==> src/rtl/mem_dump_seq.sv <==
`default_nettype none
// ============================================================================
//  Module      : mem_dump_seq
//  Description : Walks an inclusive address range of a memory, reads each
//                word, loads it into a serial shifter and waits for the
//                shifter to finish before moving to the next address.
//  Revision    : 1.0 - initial release
// ============================================================================
module mem_dump_seq #(
  parameter int          MEM_LAT    = 1,
  parameter logic [15:0] TX_TIMEOUT = 16'hFFFF
) (
  input  logic       CLK,
  input  logic       RESET,
  input  logic       START,
  input  logic       ABORT,
  input  logic [7:0] START_ADDR,
  input  logic [7:0] END_ADDR,
  input  logic       TX_DONE,
  output logic [7:0] MEM_ADDR,
  output logic       MEM_VALID,
  output logic       MEM_RW,
  output logic       PARALLEL_LOAD,
  output logic       START_TX,
  output logic       BUSY,
  output logic       DONE,
  output logic       ERR,
  output logic [8:0] WORD_COUNT
);

  localparam logic [2:0] c_st_idle   = 3'd0;
  localparam logic [2:0] c_st_read   = 3'd1;
  localparam logic [2:0] c_st_wait   = 3'd2;
  localparam logic [2:0] c_st_load   = 3'd3;
  localparam logic [2:0] c_st_send   = 3'd4;
  localparam logic [2:0] c_st_next   = 3'd5;
  localparam logic [2:0] c_st_finish = 3'd6;

  // Counters run down/up to these terminal values.
  localparam logic [3:0]  c_wait_last = 4'(MEM_LAT - 1);
  localparam logic [15:0] c_tx_last   = TX_TIMEOUT - 16'd1;

  logic [2:0]  r_state;
  logic [2:0]  w_next_state;
  logic [7:0]  r_cur_addr;
  logic [7:0]  r_end_addr;
  logic [7:0]  w_next_addr;
  logic [3:0]  r_wait_cnt;
  logic [15:0] r_tx_cnt;
  logic        w_abort;
  logic        w_tx_timeout;
  logic        w_start;

  logic [7:0]  r_mem_addr;
  logic        r_mem_valid;
  logic        r_pload;
  logic        r_start_tx;
  logic        r_busy;
  logic        r_done;
  logic        r_err;
  logic [8:0]  r_word_count;

  // ABORT only matters while a dump is actually running.
  assign w_abort      = ABORT && (r_state != c_st_idle) && (r_state != c_st_finish);
  assign w_start      = START && (r_state == c_st_idle);
  assign w_tx_timeout = (r_state == c_st_send) && !TX_DONE && !w_abort &&
                        (r_tx_cnt == c_tx_last);

  // Next-state and next-address selection; ABORT overrides everything.
  always_comb begin
    w_next_state = r_state;
    w_next_addr  = r_cur_addr;
    case (r_state)
      c_st_idle: begin
        if (START) begin
          w_next_addr  = START_ADDR;
          w_next_state = (START_ADDR <= END_ADDR) ? c_st_read : c_st_finish;
        end
      end
      c_st_read: w_next_state = c_st_wait;
      c_st_wait: begin
        if (r_wait_cnt == 4'd0) w_next_state = c_st_load;
      end
      c_st_load: w_next_state = c_st_send;
      c_st_send: begin
        if (TX_DONE)                     w_next_state = c_st_next;
        else if (r_tx_cnt == c_tx_last)  w_next_state = c_st_finish;
      end
      c_st_next: begin
        // Compare before incrementing so a range ending at 255 never wraps.
        if (r_cur_addr == r_end_addr) begin
          w_next_state = c_st_finish;
        end else begin
          w_next_addr  = r_cur_addr + 8'd1;
          w_next_state = c_st_read;
        end
      end
      c_st_finish: w_next_state = c_st_idle;
      default:     w_next_state = c_st_idle;
    endcase
    if (w_abort) w_next_state = c_st_finish;
  end

  // State, address and per-state cycle counters.
  always_ff @(posedge CLK or posedge RESET) begin
    if (RESET) begin
      r_state    <= c_st_idle;
      r_cur_addr <= 8'd0;
      r_end_addr <= 8'd0;
      r_wait_cnt <= 4'd0;
      r_tx_cnt   <= 16'd0;
    end else begin
      r_state    <= w_next_state;
      r_cur_addr <= w_next_addr;
      if (w_start) r_end_addr <= END_ADDR;
      // Counters idle at their start value and only move inside their state.
      if (r_state != c_st_wait) r_wait_cnt <= c_wait_last;
      else                      r_wait_cnt <= r_wait_cnt - 4'd1;
      if (r_state != c_st_send) r_tx_cnt <= 16'd0;
      else                      r_tx_cnt <= r_tx_cnt + 16'd1;
    end
  end

  // Registered strobes decoded from the state being entered.
  always_ff @(posedge CLK or posedge RESET) begin
    if (RESET) begin
      r_mem_addr  <= 8'd0;
      r_mem_valid <= 1'b0;
      r_pload     <= 1'b0;
      r_start_tx  <= 1'b0;
      r_busy      <= 1'b0;
      r_done      <= 1'b0;
    end else begin
      if (w_next_state == c_st_read) r_mem_addr <= w_next_addr;
      r_mem_valid <= (w_next_state == c_st_read);
      r_pload     <= (w_next_state == c_st_load);
      r_start_tx  <= (w_next_state == c_st_send);
      r_busy      <= (w_next_state != c_st_idle) && (w_next_state != c_st_finish);
      r_done      <= (w_next_state == c_st_finish);
    end
  end

  // Error flag and completed-word counter for the current/last dump.
  always_ff @(posedge CLK or posedge RESET) begin
    if (RESET) begin
      r_err        <= 1'b0;
      r_word_count <= 9'd0;
    end else begin
      if (w_start) begin
        r_err        <= (START_ADDR > END_ADDR);
        r_word_count <= 9'd0;
      end else begin
        if (w_tx_timeout) r_err <= 1'b1;
        if ((r_state == c_st_next) && !w_abort) r_word_count <= r_word_count + 9'd1;
      end
    end
  end

  assign MEM_ADDR      = r_mem_addr;
  assign MEM_VALID     = r_mem_valid;
  assign MEM_RW        = 1'b0;
  assign PARALLEL_LOAD = r_pload;
  assign START_TX      = r_start_tx;
  assign BUSY          = r_busy;
  assign DONE          = r_done;
  assign ERR           = r_err;
  assign WORD_COUNT    = r_word_count;

endmodule
`default_nettype wire

==> config.mk <==
export PLATFORM = asap7
export DESIGN_NAME = mem_dump_seq
export DESIGN_NICKNAME = d
export VERILOG_FILES = /design/src/rtl/mem_dump_seq.sv
export SDC_FILE = /design/constraint.sdc
export NUM_CORES = 1
export LEC_CHECK = 0
export BUFFER_PORTS_ARGS = -buffer_cell BUFx2_ASAP7_75t_R
export CAP_MARGIN = 20
export CORE_MARGIN = 0.5
export CORE_UTILIZATION = 55
export CORNER = BC
export CTS_BUF_LIST = BUFx2_ASAP7_75t_R
export DETAILED_ROUTE_END_ITERATION = 12
export PLACE_DENSITY = 0.83
export SLEW_MARGIN = 20
export SYNTH_ARGS = -nofsm -noshare
export SYNTH_HDL_FRONTEND = slang
export SYNTH_SLANG_ARGS = --single-unit
==> constraint.sdc <==
# times in ps, capacitances in fF
create_clock -name CLK -period 290 [get_ports CLK]
set_clock_uncertainty 10 [all_clocks]
set_input_delay 29 -clock CLK [delete_from_list [all_inputs] [get_ports CLK]]
set_output_delay 29 -clock CLK [all_outputs]
set_load 5 [all_outputs]
# Word-level counts from Yosys, hierarchy flattened
# Cells that the tools add are included.
classes:
  order_cmp: 2
  mux: 17
  n_reduce_logical: 16
  n_eq_ne: 15
  addsub: 4
op_table:
  columns: ["cell", "count"]
  rows:
  - ["3-bit two-way mux", 7]
  - ["9-bit two-way mux", 2]
  - ["3-bit one-hot mux with 6 select lines", 1]
  - ["16-bit by 1-bit adder with 16-bit output, second input constant", 1]
  - ["16-bit == test, second input constant", 1]
  - ["16-bit two-way mux", 1]
  - ["8-bit two-way mux", 2]
  - ["8-bit one-hot mux with 2 select lines", 1]
  - ["3-bit == test, second input constant", 4]
  - ["9-bit by 1-bit adder with 9-bit output, second input constant", 1]
  - ["3-bit by 2-bit == test with 1-bit output, second input constant", 3]
  - ["3-bit != test, second input constant", 3]
  - ["8-bit by 1-bit adder with 8-bit output, second input constant", 1]
  - ["8-bit == test", 1]
  - ["8-bit greater-than comparator", 1]
  - ["8-bit <= comparator", 1]
  - ["1-bit logical AND", 8]
  - ["3-bit by 1-bit == test with 1-bit output, second input constant", 2]
  - ["3-bit nonzero test", 2]
  - ["4-bit zero test", 1]
  - ["4-bit two-way mux", 1]
  - ["2-bit nonzero test", 2]
  - ["4-bit by 1-bit subtractor with 4-bit output, second input constant", 1]
  - ["3-bit zero test", 1]
  - ["3 further kinds", 5]
word_totals:
  out_inout_bits: 24
  elab_cells: 67
  ff_bits: 62

# Longest topological paths before layout
# Gate-level depths: netlist of the first run.
depth:
  word_depth: 8
  mapped_depth: 9
  depth_no_buf: 8

# Worst setup path before layout of the first run
# OpenSTA, ideal clock, no wires.
synth_path:
  path_kind: "register to register"
  start: "register r_tx_cnt[0]"
  end: "register r_tx_cnt[15]"
  slack_ps: 7.5
  setup_ps: 14.6
  required_ps: 265.4
  n_path_buf: 0
  arrival_time_ps: 257.9
  path_stages_with_launch: 9
  synth_period_minus_slack_ps: 282.5
  cell_sequence: "DFFASRHQNx1 -> OR5x1 -> OR3x1 -> OR2x2 -> OR3x1 -> OR3x1 -> OR2x2 -> XOR2x2 -> AND2x2"
synth_between:
  elab_chain_cells: 2
synth_lines:
  columns: ["element", "line_no", "rtl"]
  rows:
  - ["from (decl)", "49", "logic [15:0] r_tx_cnt;"]
  - ["from (signal assigned)", "120", "else r_tx_cnt <= r_tx_cnt + 16'd1;"]
  - ["16-bit by 1-bit adder with 16-bit output", "120", null]
  - ["16-bit two-way mux", "119", "if (r_state != c_st_send) r_tx_cnt <= 16'd0;"]
# Every way passes these cells.
# A chain may end at the register's enable or synchronous reset.

# Final worst setup path of the first run
layout_path:
  start: "register r_state[2]"
  end: "register r_word_count[8], in the netlist WORD_COUNT[8]"
layout_between:
  elab_chain_cells: 6
  elab_cells_between_ends: 11
  cone_classes: "eq/ne (2); mux (1); reduce/logical (8)"
layout_lines:
  columns: ["element", "line_no", "rtl"]
  rows:
  - ["from (decl)", "43", "logic [2:0] r_state;"]
  - ["from (signal assigned)", "107", "r_state <= c_st_idle;"]
  - ["from (signal assigned)", "113", "r_state <= w_next_state;"]
  - ["3-bit nonzero test", "64", "assign w_abort = ABORT && (r_state != c_st_idle) && (r_state != c_st_finish);"]
  - ["1-bit logical AND (2 in series)", "64", null]
  - ["1-bit zero test", "154", "if ((r_state == c_st_next) && !w_abort) r_word_count <= r_word_count + 9'd1;"]
  - ["1-bit logical AND", "154", null]
  - ["2-bit nonzero test (no source line)", null, null]
  - ["to (signal assigned)", "154", null]
  - ["to (decl)", "61", "logic [8:0] r_word_count;"]
# Several ways; a longest one is shown, not always the timed one.

==> summary.txt, run 1 <==
Timing
  – Final min period: 284 ps
  – # setup viols final: 0
  – Measured slew at the worst slew-check pin: 145 ps
  – Final Cycle Share: a little over nine tenths
  – Final Max Tran Viols: 0
  – Fin. Hold Viols: 0
  – Max transition margin: 54.6%
  – RSZ-0062 raised after global routing: no
  – Post-route setup TNS: 0 ps
  – Max Freq: 3530 MHz

Worst setup path
  – Crit-path most repeated cell: OR3x1
  – Crit path cell chain: BUFx3 > OR3x1 > OA21x2 > OR5x1 > OR3x1 > OR3x1 > XNOR2x1 > AND2x4
  – Critical path origin: r_state[2]
  – Crit. End Element: flip-flop
  – CP Max Fanout: 6
  – CP startpoint kind: flip-flop
  – Startpoint of the worst register-to-register path: r_state[2]
  – WS Path Type: reg2reg
  – Crit-path slowest cell: DFFASRHQNx1
  – Crit path arrival time: 304 ps
  – CP delay by family, top: simple AND/OR/NAND/NOR gates
  – Worst EP required: slightly above 300 ps
  – CP Buf/Inv Count: 1
  – Max incr delay on CP: between 60 and 70 ps

Logic synthesis
  – Synth area leaders: DFFASRHQNx1 (47%), XNOR2x2 (7.3%), NAND2x1 (5.4%)
  – Avg Cell Area, Syn: 0.144 sq um
  – Synthesized cell area: 50.2 sq um
  – Cell taking the most area after synthesis: DFFASRHQNx1
  – Ys Warns: 1
  – Syn Inst Count: 348
  – Post-synthesis sequential area ratio: 46.8%
  – Area share of the largest cell type after synthesis: 46.8%
  – Distinct cells, synth: 34
  – Seq cells post-synth: 62

Global route
  – Grt ovf: 0
  – Largest net degree at the start of global routing: 63
  – Tot GR Track Use: slightly below 10%
  – First-pass GRT wire length: about 1400 um
  – Vias in the first global route: 3171

Floorplanning
  – Rows: 35
  – Core ar.: 89.8 sq um
  – Die W: 10.6 um
  – Initial Util: ~56%
  – Die area: roughly 110 sq um
  – Die Y: 10.6 um
  – I/O pin count: 45

Placement
  – Placed Instances: 524
  – DP Wirelength: 657 um
  – PortBufs: 43
  – Placed cell area: 58.3 sq um
  – Placer Congestion: 0.564

Clock tree
  – CTS H-tree lvls: 3
  – Sinks on Clock Net: 62
  – Longest Clk Path Bufs: 2
  – Clock slew at reported path FFs: 22 ps
  – CTS tree: done
  – Worst skew pair latency: 44 ps
  – Num CTS Buffers: 9
  – Root Driver: BUFx2

Cells and area
  – Fin util: about two thirds
  – Final non-filler cell total: 550
  – Final instance area: 60.1 sq um
  – N_diodes: 0
  – NumNets Final: between 400 and 500
  – Fraction of layout cells with a size suffix above 1: a little over a third
  – P&R area growth vs syn: 19.7%

Power
  – P_leak: 29.4 nW
  – Total power: 0.00138 W
  – Power per standard cell area: 23000 nW/um^2
  – Worst VDD drop: 0.00737 V

Drt
  – WL per Instance: 1.58 um
  – WL final: about 870 um
  – DR iter-0 viols: 96
  – Via Count: 3564
  – DRT antenna net count: 0
  – DRC Markers: 0
  – Total iterations of the first detailed-routing run: 4
  – Via density: roughly 6.5

Hold path
  – Min-delay worst type: in2reg
  – Critical hold path startpoint: START_ADDR[2]

Run
  – Number of max-cap violations: 0

Run status
  – Status: finished, final reports clean
## metal layers
metal | share of wire, % | GRT usage (%) | routed length [um] | vias up
M6 | 0 | 0 | 0 | 0
M7 | 0 | 0 | 0 | -
M5 | 2.7 | 2.92 | 23 | 0
M2 | 38 | 25.5 | 333 | 1938
M1 | - | - | - | 1358
M3 | 48 | 18.6 | 418 | 233
M4 | 10 | 1.98 | 91 | 35
## sequential cells by signal, indices dropped and copies added (netlist names)
| register | count |
|---|---|
| BUSY | 1 |
| DONE | 1 |
| ERR | 1 |
| MEM_ADDR | 8 |
| MEM_VALID | 1 |
| PARALLEL_LOAD | 1 |
| START_TX | 1 |
| WORD_COUNT | 9 |
| r_cur_addr | 8 |
| r_end_addr | 8 |
| r_state | 3 |
| r_tx_cnt | 16 |
| r_wait_cnt | 4 |
## worst register-to-register path, stage delays in order, from the launching register on
cell and delay, ps:
DFFASRHQNx1 63, BUFx3 23, OR3x1 27, OA21x2 24, OR5x1 37, OR3x1 31
OR3x1 30, XNOR2x1 12, AND2x4 15
## synthesized netlist by cell type (all sizes together)
master and instances:
OR3 17, OR2 18, AND5 1, NOR2 7
OAI21 5, OA21 21, TIEHI 1, TIELO 1
OR5 5, OR4 5, AND3 28, XNOR2 24
OA22 1, AO21 17, AND4 6, AO22 3
BUF 8, AND2 14, AO32 6, AO221 2
DFFASRHQN 62, OA211 3, XOR2 2, AOI21 1
INV 52, AO211 2, OAI22 2, AOI211 3
NAND2 31
## worst paths after layout
kind	end	slack [ps]	depth (start not counted)
max in group asynchronous	r_cur_addr[0]	224	3
worst max register to register	WORD_COUNT[8]	6	8
worst min-delay path	r_cur_addr[2]	4	3
worst max-delay path	WORD_COUNT[8]	6	8
min in group asynchronous	r_tx_cnt[8]	7	3
worst min register to register	r_tx_cnt[9]	39	2
## cell families after synthesis
logic type,count (synthesis),share of synthesized area [%]
AND/OR/NAND/NOR,132,23.8
AO/OA/AOI/OAI,66,14.9
buffers and inverters,60,6.01
XOR/XNOR,26,8.33
flip-flops,62,46.8
other,2,0.174
## placed cells by master, fill, tap and decap left out
master and instances:
OR3x1 17, AND2x4 1, AND4x1 6, OA21x2 21, OA22x2 1, NOR2x1 7, AOI21x1 1, TIELOx1 1
AO22x1 3, XNOR2x1 1, NAND2x1 31, OR5x1 5, AND5x1 1, INVx1 48, BUFx2 63, AOI211x1 3
XOR2x2 2, INVx2 8, XNOR2x2 23, AND2x2 13, TIEHIx1 62, AO32x1 6, AND3x1 28, AO221x1 2
INVx4 1, OAI22x1 2, AO211x2 2, AO21x1 17, BUFx3 11, DFFASRHQNx1 62, OR2x2 18, OAI21x1 5
OA211x2 3, OR4x1 5
## timing repair
| action | 4_1_cts | 5_1_grt |
|---|---|---|
| setup buffers | 0 | 1 |
| endpoints found under the hold margin | 10 | 0 |
| resized for setup | 0 | 0 |
| hold buffers | 11 | 0 |
| setup endpoints to repair | 0 | 6 |
## final cells by class
class | instances | area [sq um]
Fill cell | 461 | 29.7
Tie cell | 63 | 2.76
Clock inverter | 5 | 0.292
Timing Repair Buffer | 65 | 4.90
Tap cell | 70 | 2.04
Sequential cell | 62 | 23.5
Multi-Input combinational cell | 224 | 23.6
Clock buffer | 9 | 0.656
Inverter | 52 | 2.36
## per-stage QoR
step / worst slack (ps) / hold slack, ps
2_1_floorplan: 7.50 / 23.9
3_3_place_gp: 17.1 / 36.9
3_5_place_dp: 12.2 / 37.2
4_1_cts: 8.47 / 1.80
5_1_grt: 1.42 / 0.353
6_report: 6.35 / 3.65
## power breakdown
part	total, W	switching (W)	internal, W
Combinational	0.000733	0.000363	0.000370
Clock	0.000156	0.000109	0.0000466
Sequential	0.000495	0.0000916	0.000403
(Power assumes the default switching activity.)
==> run 2, diff against run 1 <==
--- a/config.mk
+++ b/config.mk
@@ -5,14 +5,16 @@
 export SDC_FILE = /design/constraint.sdc
 export NUM_CORES = 1
 export LEC_CHECK = 0
+export ABC_AREA = 1
 export BUFFER_PORTS_ARGS = -buffer_cell BUFx2_ASAP7_75t_R
 export CAP_MARGIN = 20
+export CORE_ASPECT_RATIO = 1.4
 export CORE_MARGIN = 0.5
 export CORE_UTILIZATION = 55
 export CORNER = BC
 export CTS_BUF_LIST = BUFx2_ASAP7_75t_R
 export DETAILED_ROUTE_END_ITERATION = 12
-export PLACE_DENSITY = 0.83
+export PLACE_DENSITY = 0.82
 export SLEW_MARGIN = 20
 export SYNTH_ARGS = -nofsm -noshare
 export SYNTH_HDL_FRONTEND = slang
==> summary.txt, run 2 <==
Clock tree
  – CTS tree: done (unchanged)
  – Longest Clk Path Bufs: 2 (unchanged)
  – CTS H-tree lvls: 3 (unchanged)
  – Num CTS Buffers: 9 (unchanged)
  – Post_cts resized: 0 (unchanged)
  – Postcts setup bufs: 0 (unchanged)
  – Clock slew at reported path FFs: 27 ps (was 22 ps)
  – Root Driver: BUFx2 (unchanged)
  – Worst skew pair latency: 47 ps (was 44 ps)
  – Hold Buf Count CTS: 24 (was 11)
  – Sinks on Clock Net: 62 (unchanged)

Power
  – Net switching power figure: 0.000864 W (was 0.000563 W)
  – Power per standard cell area: 24300 nW/um^2 (was 23000 nW/um^2)
  – Clock Power Share: 10.8% (was 11.3%)
  – Flop pwr share: 27.9% (was 35.8%)
  – Sw Ratio: 48.7% (was 40.7%)
  – P_leak: 35.8 nW (was 29.4 nW)
  – Gate power share: 61.3% (was 53.0%)
  – Worst VDD drop: 0.00558 V (was 0.00737 V)
  – Internal power: 0.000910 W (was 0.000820 W)

Floorplanning
  – Die area: 133 sq um (was 111 sq um)
  – Die W: 9.88 um (was 10.6 um)
  – Rows: 45 (was 35)
  – Core ar.: 107 sq um (was 89.8 sq um)
  – Initial Util: 56.8% (was 55.9%)
  – Die Y: 13.4 um (was 10.6 um)
  – I/O pin count: 45 (unchanged)

Logic synthesis
  – Synth async-reset ratio: 100% (unchanged)
  – Synth area leaders: DFFASRHQNx1 (39%), NOR2x1 (8.1%), OAI21x1 (7.3%) (was DFFASRHQNx1 (47%), XNOR2x2 (7.3%), NAND2x1 (5.4%))
  – Ys Warns: 1 (unchanged)
  – Post-synthesis xor/xnor area fraction: 7.47% (was 8.33%)
  – Ys flop type: DFFASRHQNx1 (unchanged)
  – Seq cells post-synth: 62 (unchanged)
  – Post-synthesis simple-gate area fraction: 27.0% (was 23.8%)
  – Cell taking the most area after synthesis: DFFASRHQNx1 (unchanged)
  – Adder-cell area share of the yosys netlist: 0% (unchanged)
  – Most numerous cell in the Yosys netlist: INVx1 (was DFFASRHQNx1)
  – Synthesized cell area: 60.7 sq um (was 50.2 sq um)
  – Avg Cell Area, Syn: 0.132 sq um (was 0.144 sq um)
  – Distinct cells, synth: 32 (was 34)
  – Compound-Gate Fraction of Synth Area: 18.6% (was 14.9%)
  – Area share of the largest cell type after synthesis: 38.7% (was 46.8%)
  – Post-synthesis sequential area ratio: 38.7% (was 46.8%)
  – Main combinational cell family by area after synthesis: simple AND/OR/NAND/NOR gates (unchanged)
  – Post-synth top cells: INVx1 (80), DFFASRHQNx1 (62), NOR2x1 (56) (was DFFASRHQNx1 (62), INVx1 (48), NAND2x1 (31))
  – Syn Inst Count: 461 (was 348)

Worst setup path
  – Crit. End Element: flip-flop (unchanged)
  – Crit path arrival time: 293 ps (was 304 ps)
  – CP startpoint kind: flip-flop (unchanged)
  – Worst EP required: 313 ps (was 311 ps)
  – WS Path Type: reg2reg (unchanged)
  – CP Max Fanout: 10 (was 6)

Cells and area
  – N_diodes: 0 (unchanged)
  – Most flops, register: r_tx_cnt (unchanged)
  – Most frequent cells in the layout: INVx1 (79), BUFx2 (79), DFFASRHQNx1 (62), TIEHIx1 (62), NOR2x1 (56) (was BUFx2 (63), DFFASRHQNx1 (62), TIEHIx1 (62))
  – Fill cell count: 585 (was 461)
  – Fin util: 68.2% (was 66.9%)
  – NumNets Final: 627 (was 498)
  – Number of flip-flops in the largest register: 16 (unchanged)
  – P&R area growth vs syn: 20.0% (was 19.7%)
  – Fraction of layout cells with a size suffix above 1: 27.0% (was 34.8%)
  – Final non-filler cell total: 701 (was 550)

Timing
  – # setup viols final: 0 (unchanged)
  – Final Max Tran Viols: 0 (unchanged)
  – Fin. Hold Viols: 0 (unchanged)
  – Max Freq: 3710 MHz (was 3530 MHz)
  – Final min period: 270 ps (was 284 ps)
  – Post-route setup TNS: 0 ps (unchanged)
  – Final worst slack: 20.3 ps (was 6.35 ps)
  – Max transition margin: 59.3% (was 54.6%)
  – Measured slew at the worst slew-check pin: 130 ps (was 145 ps)
  – Final Cycle Share: 93.0% (was 97.8%)
  – RSZ-0062 raised after global routing: no (unchanged)

Drt
  – Via density: 6.03 (was 6.48)
  – WL final: 1020 um (was 867 um)
  – WL M2: 346 um (was 333 um)
  – DR WL M3: 583 um (was 418 um)
  – Via Count: 4227 (was 3564)
  – WL per Instance: 1.46 um (was 1.58 um)
  – DR iter-0 viols: 65 (was 96)
  – DR WL M4: 66 um (was 91 um)
  – Total iterations of the first detailed-routing run: 4 (unchanged)
  – DRT antenna net count: 0 (unchanged)
  – DRC Markers: 0 (unchanged)

Placement
  – Placed Instances: 658 (was 524)
  – Placement Setup Slack: 27.4 ps (was 12.2 ps)
  – PortBufs: 43 (unchanged)
  – Placer Congestion: 0.570 (was 0.564)
  – DP Wirelength: 817 um (was 657 um)

Run
  – Number of max-cap violations: 0 (unchanged)

Hold path
  – Min-delay worst type: in2reg (unchanged)

Global route
  – Largest net degree at the start of global routing: 39 (was 63)
  – Tot GR Track Use: 10.3% (was 9.90%)
  – First-pass GRT wire length: 1770 um (was 1410 um)
  – Grt ovf: 0 (unchanged)
  – Vias in the first global route: 4188 (was 3171)

Run status
  – Status: finished, final reports clean (unchanged)
[run 2: cell types whose count changed in the layout (fill, tap and decap cells not counted), moves of 16 or more]
cell,delta
OR2x2,-17
AOI21x1,+17
NAND2x1,+16
INVx1,+31
OAI21x1,+33
NOR2x1,+49
BUFx2,+16
OR3x1,-16
[run 2: final timing paths]
check                                   start       endpoint  slack [ps]  cells after the start
worst max-delay path               r_state[1]    MEM_ADDR[5]          20                     10
worst min-delay path            START_ADDR[6]  r_cur_addr[6]           5                      4
worst max register to register     r_state[1]    MEM_ADDR[5]          20                     10
worst min register to register    r_tx_cnt[5]    r_tx_cnt[5]          30                      1
max in group asynchronous               RESET  WORD_COUNT[4]         190                      4
min in group asynchronous               RESET  r_end_addr[3]           6                      3
[run 2: worst max-delay path, cell delays in order, from the launching register on]
cell	delay [ps]
DFFASRHQNx1	58
INVx1	22
NOR2x1	14
NAND2x1	24
INVx3	21
AO21x1	23
INVx1	9
AOI21x1	18
NAND2x2	29
OAI21x1	12
NAND2x1	11
[run 2: layout make-up]
type	count	area [sq um]	share of cell area, %
Clock buffer	9	0.656	0.900
Clock inverter	7	0.787	1.08
Inverter	85	3.86	5.30
Multi-Input combinational cell	301	32.3	44.2
Sequential cell	62	23.5	32.2
Tap cell	90	2.62	3.60
Tie cell	63	2.76	3.78
Timing Repair Buffer	84	6.44	8.84
[run 2: per-stage QoR]
stage                     hold WS, ps  area, sq um  total power (W)
after floorplan                  21.9         63.4          0.00142
after global placement           29.8         69.5          0.00157
after detailed placement         30.2         69.5          0.00158
after CTS                       0.166         72.7          0.00178
after global routing            0.112         72.9          0.00183
final                            4.71         72.9          0.00177
[run 2: logic make-up after synthesis]
family | after synthesis
simple gates | 170
compound gates | 103
buf+inv | 96
flops | 62
xor+xnor | 28
other cells | 2
[run 2: power groups by stage]
stage | clock, W | combinational (W) | sequential, W
detailed placement | 0 | 0.00108 | 0.000503
CTS | 0.000193 | 0.00109 | 0.000495
finish | 0.000192 | 0.00109 | 0.000495
global route | 0.000202 | 0.00113 | 0.000503
global placement | 0 | 0.00107 | 0.000501
floorplan | 0 | 0.000908 | 0.000512
[run 2: per-layer routing]
layer	vias to the layer above	part of all wire, %	global-route usage, %
M6	0	0	0
M1	1676	-	-
M7	-	0	0
M2	2330	34	20.8
M4	36	6.4	2.32
M5	0	2.6	3.04
M3	185	57	23.5
==> run 3, diff against run 2 <==
--- a/config.mk
+++ b/config.mk
@@ -14,7 +14,7 @@
 export CORNER = BC
 export CTS_BUF_LIST = BUFx2_ASAP7_75t_R
 export DETAILED_ROUTE_END_ITERATION = 12
-export PLACE_DENSITY = 0.82
+export PLACE_DENSITY = 0.8
 export SLEW_MARGIN = 20
 export SYNTH_ARGS = -nofsm -noshare
 export SYNTH_HDL_FRONTEND = slang
==> constraint.sdc (replaced) <==
# times in ps, capacitances in fF
create_clock -name CLK -period 330 [get_ports CLK]
set_clock_uncertainty 10 [all_clocks]
set_input_delay 66 -clock CLK [delete_from_list [all_inputs] [get_ports CLK]]
set_output_delay 66 -clock CLK [all_outputs]
set_load 5 [all_outputs]
==> summary.txt, run 3 (same netlist as run 2, synthesis figures left out) <==
Worst setup path
  – Crit path arrival time: 316 ps (was 293 ps)
  – Crit path cell chain: AND3x1 > AND2x2 > INVx1 > OAI21x1 > INVx3 > NAND2x2 > OAI21x1 > NAND2x1 (was INVx1 > NOR2x1 > NAND2x1 > INVx3 > AO21x1 > INVx1 > AOI21x1 > NAND2x2 > OAI21x1 > NAND2x1)
  – CP startpoint kind: flip-flop (unchanged)
  – Max incr delay on CP: 59 ps (was 58 ps)
  – CP delay by family, top: simple AND/OR/NAND/NOR gates (unchanged)
  – Crit-path slowest cell: DFFASRHQNx1 (unchanged)
  – Critical path origin: r_state[2] (was r_state[1])
  – CP Buf/Inv Count: 2 (was 3)
  – Crit path depth: 8 (was 10)
  – Worst EP required: 353 ps (was 313 ps)
  – CP Capture Point: MEM_ADDR[4] (was MEM_ADDR[5])
  – FF-to-FF End: MEM_ADDR[4] (was MEM_ADDR[5])
  – R2R Setup Slk: 38 ps (was 20 ps)
  – Cells on worst reg2reg path: 8 (was 10)
  – CP Max Fanout: 13 (was 10)
  – Startpoint of the worst register-to-register path: r_state[2] (was r_state[1])
  – WS Path Type: reg2reg (unchanged)
  – Crit-path most repeated cell: OAI21x1
  – Crit. End Element: flip-flop (unchanged)

Global route
  – Tot GR Track Use: 9.93% (was 10.3%)
  – Grt ovf: 0 (unchanged)
  – Vias in the first global route: 3901 (was 4188)
  – Largest net degree at the start of global routing: 63 (was 39)
  – First-pass GRT wire length: 1690 um (was 1770 um)

Cells and area
  – Final instance area: 69.8 sq um (was 72.9 sq um)
  – Number of flip-flops in the largest register: 16 (unchanged)
  – Fin util: 65.2% (was 68.2%)
  – Multi-input gate area: 32.3 sq um (unchanged)
  – Most common cell after layout, fill and taps aside: INVx1
  – Fraction of layout cells with a size suffix above 1: 22.0% (was 27.0%)
  – P&R area growth vs syn: 14.9% (was 20.0%)
  – N_diodes: 0 (unchanged)
  – NumNets Final: 588 (was 627)
  – Most frequent cells in the layout: INVx1 (79), DFFASRHQNx1 (62), TIEHIx1 (62) (was INVx1 (79), BUFx2 (79), DFFASRHQNx1 (62), TIEHIx1 (62), NOR2x1 (56))
  – Most flops, register: r_tx_cnt (unchanged)
  – Area of all sequential standard cells: 23.5 sq um (unchanged)
  – Fill cell count: 615 (was 585)

Clock tree
  – Longest Clk Path Bufs: 2 (unchanged)
  – Hold Buf Count CTS: 0 (was 24)
  – Clock slew at reported path FFs: 27 ps (about the same)
  – CTS H-tree lvls: 3 (unchanged)
  – Postcts setup bufs: 0 (unchanged)
  – Num CTS Buffers: 9 (unchanged)
  – Sinks on Clock Net: 62 (unchanged)
  – Root Driver: BUFx2 (unchanged)
  – Worst skew pair latency: 48 ps (was 47 ps)
  – Post_cts resized: 0 (unchanged)
  – CTS tree: done (unchanged)

Timing
  – Measured slew at the worst slew-check pin: 210 ps (was 130 ps)
  – Fin. Hold Viols: 0 (unchanged)
  – Max transition margin: 34.4% (was 59.3%)
  – Post-route setup TNS: 0 ps (unchanged)
  – Max Freq: 3420 MHz (was 3710 MHz)
  – Final Max Tran Viols: 0 (unchanged)
  – Final Cycle Share: 88.6% (was 93.0%)
  – # setup viols final: 0 (unchanged)
  – RSZ-0062 raised after global routing: no (unchanged)
  – Final min period: 292 ps (was 270 ps)

Placement
  – Placer Congestion: 0.548 (was 0.570)
  – PortBufs: 43 (unchanged)
  – Placed cell area: 68.3 sq um (was 69.5 sq um)
  – DP Wirelength: 785 um (was 817 um)

Drt
  – DR iter-0 viols: 85 (was 65)
  – Via density: 6.00 (was 6.03)
  – DRT antenna net count: 0 (unchanged)
  – WL final: 995 um (was 1020 um)
  – Via Count: 3970 (was 4227)
  – DRC Markers: 0 (unchanged)
  – WL per Instance: 1.50 um (was 1.46 um)
  – Total iterations of the first detailed-routing run: 2 (was 4)

Floorplanning
  – Core ar.: 107 sq um (unchanged)
  – Rows: 45 (unchanged)
  – Die W: 9.88 um (unchanged)
  – Initial Util: 56.8% (unchanged)
  – Die area: 133 sq um (unchanged)
  – I/O pin count: 45 (unchanged)
  – Die Y: 13.4 um (unchanged)

Hold path
  – Min-delay worst type: in2reg (unchanged)

Power
  – P_leak: 33.5 nW (was 35.8 nW)
  – Power per standard cell area: 21600 nW/um^2 (was 24300 nW/um^2)
  – Worst VDD drop: 0.00545 V (was 0.00558 V)

Run status
  – Status: finished, final reports clean (unchanged)

Run
  – Number of max-cap violations: 0 (unchanged)
==> run 3: power breakdown <==
part           internal, W  switching (W)  leakage [nW]
sequential        0.000359      0.0000999          6.67
combinational     0.000355       0.000526          26.0
clock            0.0000502       0.000120         0.828
==> run 3: layout make-up <==
type	count	share of cell area [%]
well taps	90	3.76
multi-input cells	301	46.2
inverters	85	5.54
tie cells	63	3.95
clock buffers	9	0.940
repair buffers	45	4.74
flip-flops and latches	62	33.7
clock inverters	7	1.15
==> run 3: worst min path at each step <==
stage                            from       endpoint  slack (ps)  depth (start not counted)
after floorplan           r_tx_cnt[5]    r_tx_cnt[5]          28                          1
after global placement    r_tx_cnt[5]    r_tx_cnt[5]          30                          1
after detailed placement  r_tx_cnt[5]    r_tx_cnt[5]          31                          1
after CTS                 END_ADDR[2]  r_end_addr[2]          22                          2
after global routing      END_ADDR[4]  r_end_addr[4]          21                          2
final                     END_ADDR[2]  r_end_addr[2]          24                          2
==> run 3: stage by stage <==
step / hold slack, ps / cells / power [W] / worst slack (ps)
after CTS: 22.2 / 662 / 0.00151 / 40.1
final: 24.1 / 662 / 0.00151 / 37.7
after floorplan: 28.5 / 522 / 0.00125 / 64.4
after global placement: 29.7 / 646 / 0.00133 / 47.6
after global routing: 20.9 / 662 / 0.00157 / 27.4
after detailed placement: 31.3 / 646 / 0.00135 / 43.9
==> run 3: routing by layer <==
metal  routed length (um)  track usage (%)
M4                     62             1.99
M6                      0                0
M5                     28             3.38
M2                    347             21.1
M3                    555             21.7
M7                      0                0
